`src/rtl/tt_sweep_capture_pkg.sv`:
```
// ---------------------------------------------------------------------------
// tt_sweep_pkg
//   Shared definitions for the truth-table sweep/capture block.
//   - N_IN_DEF     : default number of function inputs
//   - SETTLE_W     : width of the settle counter (SETTLE range 0..15)
//   - tt_width()   : truth-table width for a given input count (2**n)
//   - sweep_state_t: FSM state encoding used by tt_sweep_capture
// ---------------------------------------------------------------------------
package tt_sweep_pkg;

  localparam int N_IN_DEF = 4;
  localparam int SETTLE_W = 4;

  // One truth-table bit per input minterm.
  function automatic int tt_width(input int n_in);
    return 1 << n_in;
  endfunction

  typedef enum logic [1:0] {
    IDLE   = 2'd0,
    WAIT   = 2'd1,
    SAMPLE = 2'd2,
    DONE   = 2'd3
  } sweep_state_t;

endpackage

```
`src/rtl/tt_sweep_capture_settle_timer.sv`:
```
// ---------------------------------------------------------------------------
// tt_settle_timer
//   Loadable down-counter that paces the settle time between driving a new
//   minterm and sampling the function output.
// Ports:
//   clk      in  clock, rising edge
//   rst      in  synchronous active-high reset (count -> 0)
//   load     in  load count with load_val (has priority over en)
//   load_val in  W-bit reload value
//   en       in  decrement enable (saturates at 0)
//   done     out high on the last wait cycle (count <= 1)
// ---------------------------------------------------------------------------
module tt_settle_timer
  import tt_sweep_pkg::*;
#(
  parameter int W = SETTLE_W
) (
  input  logic         clk,
  input  logic         rst,
  input  logic         load,
  input  logic [W-1:0] load_val,
  input  logic         en,
  output logic         done
);

  logic [W-1:0] count_q;
  logic [W-1:0] count_d;

  // Next count: reload wins, otherwise count down towards zero.
  always_comb begin
    count_d = count_q;
    if (load) begin
      count_d = load_val;
    end else if (en && (count_q != '0)) begin
      count_d = count_q - W'(1);
    end
  end

  always_ff @(posedge clk) begin
    if (rst) begin
      count_q <= '0;
    end else begin
      count_q <= count_d;
    end
  end

  // A count of 1 means this is the final wait cycle; 0 is treated the same
  // so a timer that was never loaded cannot stall the FSM.
  assign done = (count_q <= W'(1));

endmodule

```
`src/rtl/tt_sweep_capture.sv`:
```
// ---------------------------------------------------------------------------
// tt_sweep_capture
//   Drives every input minterm of an N_IN-input combinational function block,
//   waits SETTLE cycles per minterm, samples fn_y and assembles the truth
//   table (bit i = f(i)). The table is handed downstream with valid/ready.
// Parameters:
//   N_IN    number of function inputs (truth table is 2**N_IN bits)
//   SETTLE  wait cycles after fn_x changes before fn_y is sampled (0..15)
// Ports:
//   clk       in   clock, rising edge
//   rst       in   synchronous active-high reset, aborts any sweep
//   start     in   sweep request, accepted only in IDLE
//   busy      out  high from accept until the tt_valid/tt_ready handshake
//   fn_x      out  minterm driven to the function block
//   fn_y      in   function block output
//   tt        out  captured truth table, stable while tt_valid
//   tt_valid  out  truth table available
//   tt_ones   out  onset count of tt (only with TT_SWEEP_POPCOUNT_EN)
//   tt_ready  in   downstream accepts tt
// Configuration:
//   TT_SWEEP_POPCOUNT_EN  adds the tt_ones output and its accumulator.
// ---------------------------------------------------------------------------
module tt_sweep_capture
  import tt_sweep_pkg::*;
#(
  parameter int N_IN   = N_IN_DEF,
  parameter int SETTLE = 1
) (
  input  logic                      clk,
  input  logic                      rst,
  input  logic                      start,
  output logic                      busy,
  output logic [N_IN-1:0]           fn_x,
  input  logic                      fn_y,
  output logic [tt_width(N_IN)-1:0] tt,
  output logic                      tt_valid,
`ifdef TT_SWEEP_POPCOUNT_EN
  output logic [N_IN:0]             tt_ones,
`endif
  input  logic                      tt_ready
);

  localparam int                  TT_W     = tt_width(N_IN);
  localparam logic [N_IN-1:0]     IDX_LAST = N_IN'(TT_W - 1);
  localparam logic [SETTLE_W-1:0] SETTLE_V = SETTLE_W'(SETTLE);
  localparam bit                  HAS_WAIT = (SETTLE != 0);

  sweep_state_t    state_q;
  sweep_state_t    state_d;
  logic [N_IN-1:0] idx_q;
  logic [N_IN-1:0] idx_d;
  logic [TT_W-1:0] tt_q;
  logic [TT_W-1:0] tt_d;
  logic            tt_valid_q;
  logic            tt_valid_d;

  logic            timer_load;
  logic            timer_en;
  logic            timer_done;

  tt_settle_timer #(
    .W (SETTLE_W)
  ) u_settle_timer (
    .clk      (clk),
    .rst      (rst),
    .load     (timer_load),
    .load_val (SETTLE_V),
    .en       (timer_en),
    .done     (timer_done)
  );

  // Sweep FSM and capture datapath. Each minterm spends SETTLE cycles in
  // WAIT followed by one SAMPLE cycle, so fn_x is held SETTLE+1 cycles.
  // tt_valid is registered from the DONE state, which adds the one extra
  // cycle between the final sample and the table being presented.
  always_comb begin
    state_d    = state_q;
    idx_d      = idx_q;
    tt_d       = tt_q;
    tt_valid_d = tt_valid_q;
    timer_load = 1'b0;
    timer_en   = 1'b0;

    unique case (state_q)
      IDLE: begin
        if (start) begin
          idx_d      = '0;
          timer_load = 1'b1;
          state_d    = HAS_WAIT ? WAIT : SAMPLE;
        end
      end

      WAIT: begin
        timer_en = 1'b1;
        if (timer_done) begin
          state_d = SAMPLE;
        end
      end

      SAMPLE: begin
        tt_d[idx_q] = fn_y;
        // The terminal compare ends the sweep; idx never wraps.
        if (idx_q == IDX_LAST) begin
          state_d = DONE;
        end else begin
          idx_d      = idx_q + N_IN'(1);
          timer_load = 1'b1;
          state_d    = HAS_WAIT ? WAIT : SAMPLE;
        end
      end

      DONE: begin
        // start is not looked at here, so a start coinciding with the
        // handshake is dropped rather than queued.
        if (tt_valid_q && tt_ready) begin
          tt_valid_d = 1'b0;
          state_d    = IDLE;
        end else begin
          tt_valid_d = 1'b1;
        end
      end

      default: begin
        state_d = IDLE;
      end
    endcase
  end

  always_ff @(posedge clk) begin
    if (rst) begin
      state_q    <= IDLE;
      idx_q      <= '0;
      tt_q       <= '0;
      tt_valid_q <= 1'b0;
    end else begin
      state_q    <= state_d;
      idx_q      <= idx_d;
      tt_q       <= tt_d;
      tt_valid_q <= tt_valid_d;
    end
  end

  // fn_x tracks idx directly, so it only moves when a new minterm starts.
  assign fn_x     = idx_q;
  assign tt       = tt_q;
  assign tt_valid = tt_valid_q;
  assign busy     = (state_q != IDLE);

`ifdef TT_SWEEP_POPCOUNT_EN
  logic [N_IN:0] ones_q;
  logic [N_IN:0] ones_d;

  // Onset counter: cleared when a sweep is accepted, bumped by fn_y on
  // every sample, so it is complete by the time tt_valid rises.
  always_comb begin
    ones_d = ones_q;
    if ((state_q == IDLE) && start) begin
      ones_d = '0;
    end else if (state_q == SAMPLE) begin
      ones_d = ones_q + (N_IN + 1)'(fn_y);
    end
  end

  always_ff @(posedge clk) begin
    if (rst) begin
      ones_q <= '0;
    end else begin
      ones_q <= ones_d;
    end
  end

  assign tt_ones = ones_q;
`endif

endmodule

```
`config.mk`:
```
export PLATFORM = asap7
export DESIGN_NAME = tt_sweep_capture
export DESIGN_NICKNAME = d
export VERILOG_FILES = /design/src/rtl/tt_sweep_capture_pkg.sv /design/src/rtl/tt_sweep_capture_settle_timer.sv /design/src/rtl/tt_sweep_capture.sv
export SDC_FILE = /design/constraint.sdc
export NUM_CORES = 1
export LEC_CHECK = 0
export BUFFER_PORTS_ARGS = -buffer_cell BUFx2_ASAP7_75t_R
export CELL_PAD_IN_SITES_DETAIL_PLACEMENT = 1
export CELL_PAD_IN_SITES_GLOBAL_PLACEMENT = 1
export CORE_MARGIN = 0.5
export CORE_UTILIZATION = 44
export CORNER = BC
export CTS_CLUSTER_DIAMETER = 5
export DETAILED_ROUTE_END_ITERATION = 6
export GPL_TIMING_DRIVEN = 0
export PLACE_DENSITY = 0.88
export RECOVER_POWER = 50
export SYNTH_ARGS = -nofsm -noshare
export SYNTH_HDL_FRONTEND = slang
export SYNTH_SLANG_ARGS = --single-unit
```
`constraint.sdc`:
```
# times in ps, capacitances in fF
create_clock -name clk -period 210 [get_ports clk]
set_input_delay 21 -clock clk [delete_from_list [all_inputs] [get_ports clk]]
set_output_delay 21 -clock clk [all_outputs]
set_load 0.5 [all_outputs]
```
==> results.py, run 1 <==
metrics = {
    "status": {
        "outcome": "finished, final reports clean",
    },
    "pwr": {
        "total_power_mw": 0.3610,
        "leakage_nw": 15.02,
        "cellPowerDensity_nw_per_um2": 15050,
        "ir_drop_mv": 2.833,
    },
    "detailed_routing": {
        "wl_per_cell_um": 1.547,
        "vias_per_cell": 6.176,
        "vias": 1513,
        "drt-pass1-iter-count": 2,
        "drc_errors": 0,
        "drt-total-wl_um": 379,
        "drt_iter0_markers": 24,
        "ant_nets": 0,
    },
    "cells_and_area": {
        "final_layout_size_suffix_gt1_frac": 0.3846,
        "antennaDiodeCount": 0,
        "fin_util": 0.5222,
        "design_area_um2": 23.98,
        "syn_to_final_growth_pct": 15.44,
        "nNetsFinal": 201,
    },
    "critical_path": {
        "ff2ff_setup_slack_ps": 25,
        "arrival_ps": 217,
        "r2r_cells": 7,
        "timing.rr.end": "tt[1]$_SDFFE_PP0P_",
        "worstPathRequired_ps": 242,
        "timing.rr.start": "state_q[0]$_SDFFE_PP0P_",
        "path_max_fanout": 10,
        "cp-start-kind": "flip-flop",
        "path_class": "reg -> reg",
        "critPathCaptureType": "flip-flop",
    },
    "clocking": {
        "cts_root_buffer": "BUFx2",
        "clk_latency_ps": 38,
        "htreeDepth": 1,
        "clock_path_buffers": 2,
        "cts_sinks": 27,
        "cts_setup_buffers": 0,
        "cts.clk_slew.worst_paths_ps": 34,
        "cts_made_buffers": 3,
        "cts.repair.resized": 0,
        "cts_tree": "done",
        "cts_hold_buf": 0,
    },
    "global_routing": {
        "grt_max_degree": 15,
        "overflow": 0,
        "grt_pass1_wl_um": 630,
        "grt_util_all_layers": 0.08285,
        "grt_pass1_vias": 1475,
    },
    "timing": {
        "fin_skew_ps": 3.224,
        "setup_viol": 0,
        "period_needed_ps": 184.8,
        "maxSlewViolCount": 0,
        "setup_slack_ps": 25.15,
        "rsz0062_at_grt": "false",
        "relSlewSlack": 0.8480,
        "max_freq_mhz": 5410,
        "worst_pin_slew_ps": 48.65,
        "fin_setup_tns_ps": 0,
        "hold_violations": 0,
        "finalCritPeriodShare": 0.8802,
    },
    "yosys": {
        "yosys.cell_types.count": 31,
        "synth_seq_cells": 27,
        "netlist_top_cells_area": "DFFHQNx1 (38%), OR3x1 (5.9%), OAI21x1 (5.6%)",
        "synth_flop_cell": "DFFHQNx1",
        "synthArstFlopShare": 0,
        "synth_top_area_frac": 0.3789,
        "syn-num-nets": 171,
        "ys_seq_area_frac": 0.3789,
        "synth.avg_cell_area_um2": 0.1252,
        "syn_inst": 166,
        "yosysMostFrequentCell": "DFFHQNx1",
        "yosysWarnings": 1,
        "netlist_area_um2": 20.78,
        "yosys.area.top_type": "DFFHQNx1",
        "yosys-top-cells-count": "DFFHQNx1 (27), INVx1 (25), OR3x1 (14), AND3x1 (11)",
    },
    "die": {
        "start_util": 0.4524,
        "pin_count": 27,
        "die_h_um": 7.871,
        "core_um2": 45.93,
        "die-area_um2": 61.95,
        "row_count": 25,
        "die_x_um": 7.871,
    },
    "hold_path": {
        "hold_start": "rst",
        "hold_depth": 3,
        "hold_path_class": "in -> reg",
        "min_to": "fn_x[1]$_SDFFE_PP0P_",
    },
    "placed_design": {
        "dpl_worst_slack_ps": 32.86,
        "gp_congestion": 0.4928,
        "portBuffers": 25,
        "dp_hpwl_um": 299.1,
        "postPlaceCellArea_um2": 24.06,
    },
    "flow_run": {
        "cap_viol_max_count": 0,
    },
}
routing by layer:
metal / track usage / routed length [um] / part of all wire
M6: 0 / 0 / 0
M4: 0.01822 / 21 / 0.055
M3: 0.1788 / 194 / 0.51
M2: 0.1744 / 151 / 0.40
M7: 0 / 0 / 0
M5: 0.02723 / 11 / 0.029
worst max path at each step:
stage                                       start                  to  slack [ps]  cells after the start
after global placement    state_q[0]$_SDFFE_PP0P_  tt[7]$_SDFFE_PP0P_          36                      6
after detailed placement  state_q[0]$_SDFFE_PP0P_  tt[1]$_SDFFE_PP0P_          33                      7
after floorplan           state_q[0]$_SDFFE_PP0P_  tt[7]$_SDFFE_PP0P_          42                      6
final                     state_q[0]$_SDFFE_PP0P_  tt[1]$_SDFFE_PP0P_          25                      7
after global routing      state_q[0]$_SDFFE_PP0P_  tt[1]$_SDFFE_PP0P_          20                      7
after CTS                 state_q[0]$_SDFFE_PP0P_  tt[1]$_SDFFE_PP0P_          35                      7
power breakdown:
part           total, mW  switching (mW)  internal [mW]
clock network     0.0847          0.0590         0.0257
logic             0.0712          0.0397         0.0315
registers          0.205         0.00402          0.201
total              0.361           0.103          0.258
stage by stage:
step           hold slack [ps]  std cells
3_5_place_dp             45.34        241
5_1_grt                  4.867        245
2_1_floorplan            39.26        166
3_3_place_gp             44.93        241
4_1_cts                  5.384        245
6_report                 5.587        245
sequential cells by signal, summed over array words and instances, names as in the netlist:
register / cells
tt_valid: 1
fn_x: 4
u_settle_timer.count_q: 4
state_q: 2
tt: 16
area by class of cell:
type | instances | area, um2
Inverter | 28 | 1.341
Timing Repair Buffer | 25 | 1.823
Buffer | 13 | 1.166
Multi-Input combinational cell | 98 | 10.03
Sequential cell | 27 | 7.873
Tap cell | 50 | 1.458
Clock buffer | 4 | 0.2916
Fill cell | 346 | 21.94
placed cells by master (no fill, tap or decap), types with 2 or more instances in the layout:
master and n:
BUFx3 2, NAND2x1 10, AND3x1 11, OA211x2 7, OR4x2 2, NOR3x1 2, AND2x2 2, INVx1 26
AND4x2 4, AND4x1 3, OR2x2 3, AOI21x1 2, NOR2x1 5, BUFx2 39, DFFHQNx1 27, AO21x1 4
OAI21x1 10, OA21x2 9, OR3x1 14, OR4x1 4
cell families (layout without fill, tap and decap cells):
kind of cell	Yosys count	after routing	synth area share
compound gates	33	33	0.1789
buf+inv	41	70	0.1382
xor+xnor	1	1	0.007719
simple gates	64	64	0.2961
flops	27	27	0.3789
worst max-delay path: stages (launching register included):
cell	delay, ps
DFFHQNx1	40
BUFx2	32
INVx8	8
BUFx12f	15
OR4x1	26
BUFx3	21
OAI21x1	12
AND3x2	21
No activity file was read; power rests on OpenSTA's default activity.
==> run 2: changes to the inputs <==
- BUFFER_PORTS_ARGS: -buffer_cell BUFx2_ASAP7_75t_R -> default
- CORE_UTILIZATION: 44 -> 48
- DONT_BUFFER_PORTS: default -> 1
- HOLD_SLACK_MARGIN: default -> 6.0
- PLACE_DENSITY: 0.88 -> 0.87
==> run 2 against run 1 <==
Net effect:
- global-route usage up 0.31 points
- maximum frequency about the same
- clock-buffer cell count unchanged
- cell count down 9.4%
- critical path depth unchanged
- first-iteration DRC count up 38%
- flip-flop and latch count unchanged
- sequential share of layout area up 2.1 points
- via count down 7.0%
- cell area down 6.0%
- critical path type unchanged
- largest cell class unchanged
==> results.py, run 2 (same netlist as run 1, synthesis figures left out) <==
metrics = {
    "detailed_routing": {
        "drt-pass1-iter-count": 2,
        "drc_errors": 0,
        "drt_iter0_markers": 33,
        "vias": 1407,
        "drt-total-wl_um": 380,
        "vias_per_cell": 6.338,
        "ant_nets": 0,
        "wl_per_cell_um": 1.712,
    },
    "die": {
        "die_h_um": 7.579,
        "core_um2": 42.34,
        "pin_count": 27,
        "die_x_um": 7.579,
        "start_util": 0.4907,
        "die-area_um2": 57.44,
        "row_count": 24,
    },
    "flow_run": {
        "cap_viol_max_count": 0,
    },
    "clocking": {
        "clk_latency_ps": 38,
        "htreeDepth": 1,
        "clock_path_buffers": 2,
        "cts_sinks": 27,
        "cts_setup_buffers": 0,
        "cts.clk_slew.worst_paths_ps": 33,
        "cts_root_buffer": "BUFx2",
        "cts_tree": "done",
        "cts_made_buffers": 3,
    },
    "critical_path": {
        "cp_slowest_cell": "DFFHQNx1",
        "arrival_ps": 214,
        "r2r_cells": 7,
        "crit_end": "tt[9]$_SDFFE_PP0P_",
        "cp-start-kind": "flip-flop",
        "path_class": "reg -> reg",
        "critPathCaptureType": "flip-flop",
        "ff2ff_setup_slack_ps": 25,
        "slowest_delay_ps": 40,
        "worstPathRequired_ps": 240,
        "timing.rr.start": "state_q[0]$_SDFFE_PP0P_",
        "path_cells": "BUFx2 > INVx8 > BUFx12f > OR4x1 > BUFx3 > OAI21x1 > AND3x1",
        "cp-startpoint": "state_q[0]$_SDFFE_PP0P_",
        "timing.rr.end": "tt[9]$_SDFFE_PP0P_",
        "path_max_fanout": 10,
    },
    "timing": {
        "hold_violations": 0,
        "max_freq_mhz": 5414,
        "fin_skew_ps": 3.241,
        "relSlewSlack": 0.8481,
        "period_needed_ps": 184.7,
        "rsz0062_at_grt": "false",
        "fin_setup_tns_ps": 0,
        "setup_viol": 0,
        "maxSlewViolCount": 0,
        "worst_pin_slew_ps": 48.61,
        "setup_slack_ps": 25.31,
        "finalCritPeriodShare": 0.8795,
    },
    "global_routing": {
        "grt_pass1_vias": 1418,
        "grt_max_degree": 16,
        "grt_util_all_layers": 0.08590,
        "overflow": 0,
        "grt_pass1_wl_um": 624,
    },
    "placed_design": {
        "dpl_worst_slack_ps": 34.89,
        "portBuffers": 0,
        "dp_hpwl_um": 272.8,
        "gp_congestion": 0.4792,
    },
    "cells_and_area": {
        "fin_util": 0.5327,
        "final_common_cell": "DFFHQNx1",
        "largest_reg_flops": 16,
        "syn_to_final_growth_pct": 8.564,
        "antennaDiodeCount": 0,
        "layout_common_cells": "DFFHQNx1 (27), INVx1 (26), BUFx2 (17), OR3x1 (14), AND3x1 (11)",
        "nNetsFinal": 180,
        "final_layout_size_suffix_gt1_frac": 0.3103,
    },
    "pwr": {
        "ir_drop_mv": 3.326,
        "cellPowerDensity_nw_per_um2": 17050,
        "leakage_nw": 13.78,
    },
    "status": {
        "outcome": "finished, final reports clean",
    },
    "hold_path": {
        "hold_path_class": "in -> reg",
        "hold_start": "fn_y",
    },
}
[run 2: timing repair]
action,in CTS,in global routing
endpoints found under the hold margin,7,1
hold buffers,3,1
endpoints found under the setup margin,0,0
resized for setup,0,0
[run 2: power by group]
part | switching, mW | internal (mW) | total, mW
combinational | 0.0383 | 0.0289 | 0.0672
sequential | 0.00413 | 0.201 | 0.205
clock | 0.0599 | 0.0522 | 0.112
[run 2: cell type report]
class | instances | area (um2)
Sequential cell | 27 | 7.873
Timing Repair Buffer | 4 | 0.2916
Buffer | 13 | 1.166
Clock buffer | 4 | 0.4520
Tap cell | 48 | 1.400
Multi-Input combinational cell | 98 | 10.03
Inverter | 28 | 1.341
Fill cell | 310 | 19.79
[run 2: layer usage]
layer	vias to the layer above	track usage	wire length, um
M2	760	0.1668	139
M3	53	0.1900	200
M7	-	0	0
M1	572	-	-
M6	0	0	0
M4	22	0.02106	22
M5	0	0.03509	18
[run 2: worst min-delay path by stage]
stage               cells past startpoint  slack [ps]              endpoint
CTS                                     2           6    tt[7]$_SDFFE_PP0P_
finish                                  2          11    tt[3]$_SDFFE_PP0P_
detailed placement                      2          40    tt[5]$_SDFFE_PP0P_
global placement                        2          40    tt[5]$_SDFFE_PP0P_
floorplan                               2          39   tt[14]$_SDFFE_PP0P_
global route                            3           9  fn_x[3]$_SDFFE_PP0P_
[run 2: through the flow]
step                      cell area [um2]  total power [mW]  instances  hold WS [ps]
after global placement              22.18            0.2809        214         39.67
after CTS                           22.85            0.3908        221         6.104
final                               22.56            0.3846        222         11.14
after global routing                22.56            0.3954        222         9.457
after detailed placement            22.18            0.2820        214         40.38
after floorplan                     20.78            0.2754        166         39.26
[run 2: critical path, delay by kind of cell, from the launching register on]
family,cells,cell delay (ps)
buffers and inverters,4,75
and+or+nand+nor,2,45
DFF,1,40
AOI/OAI and AO/OA,1,12
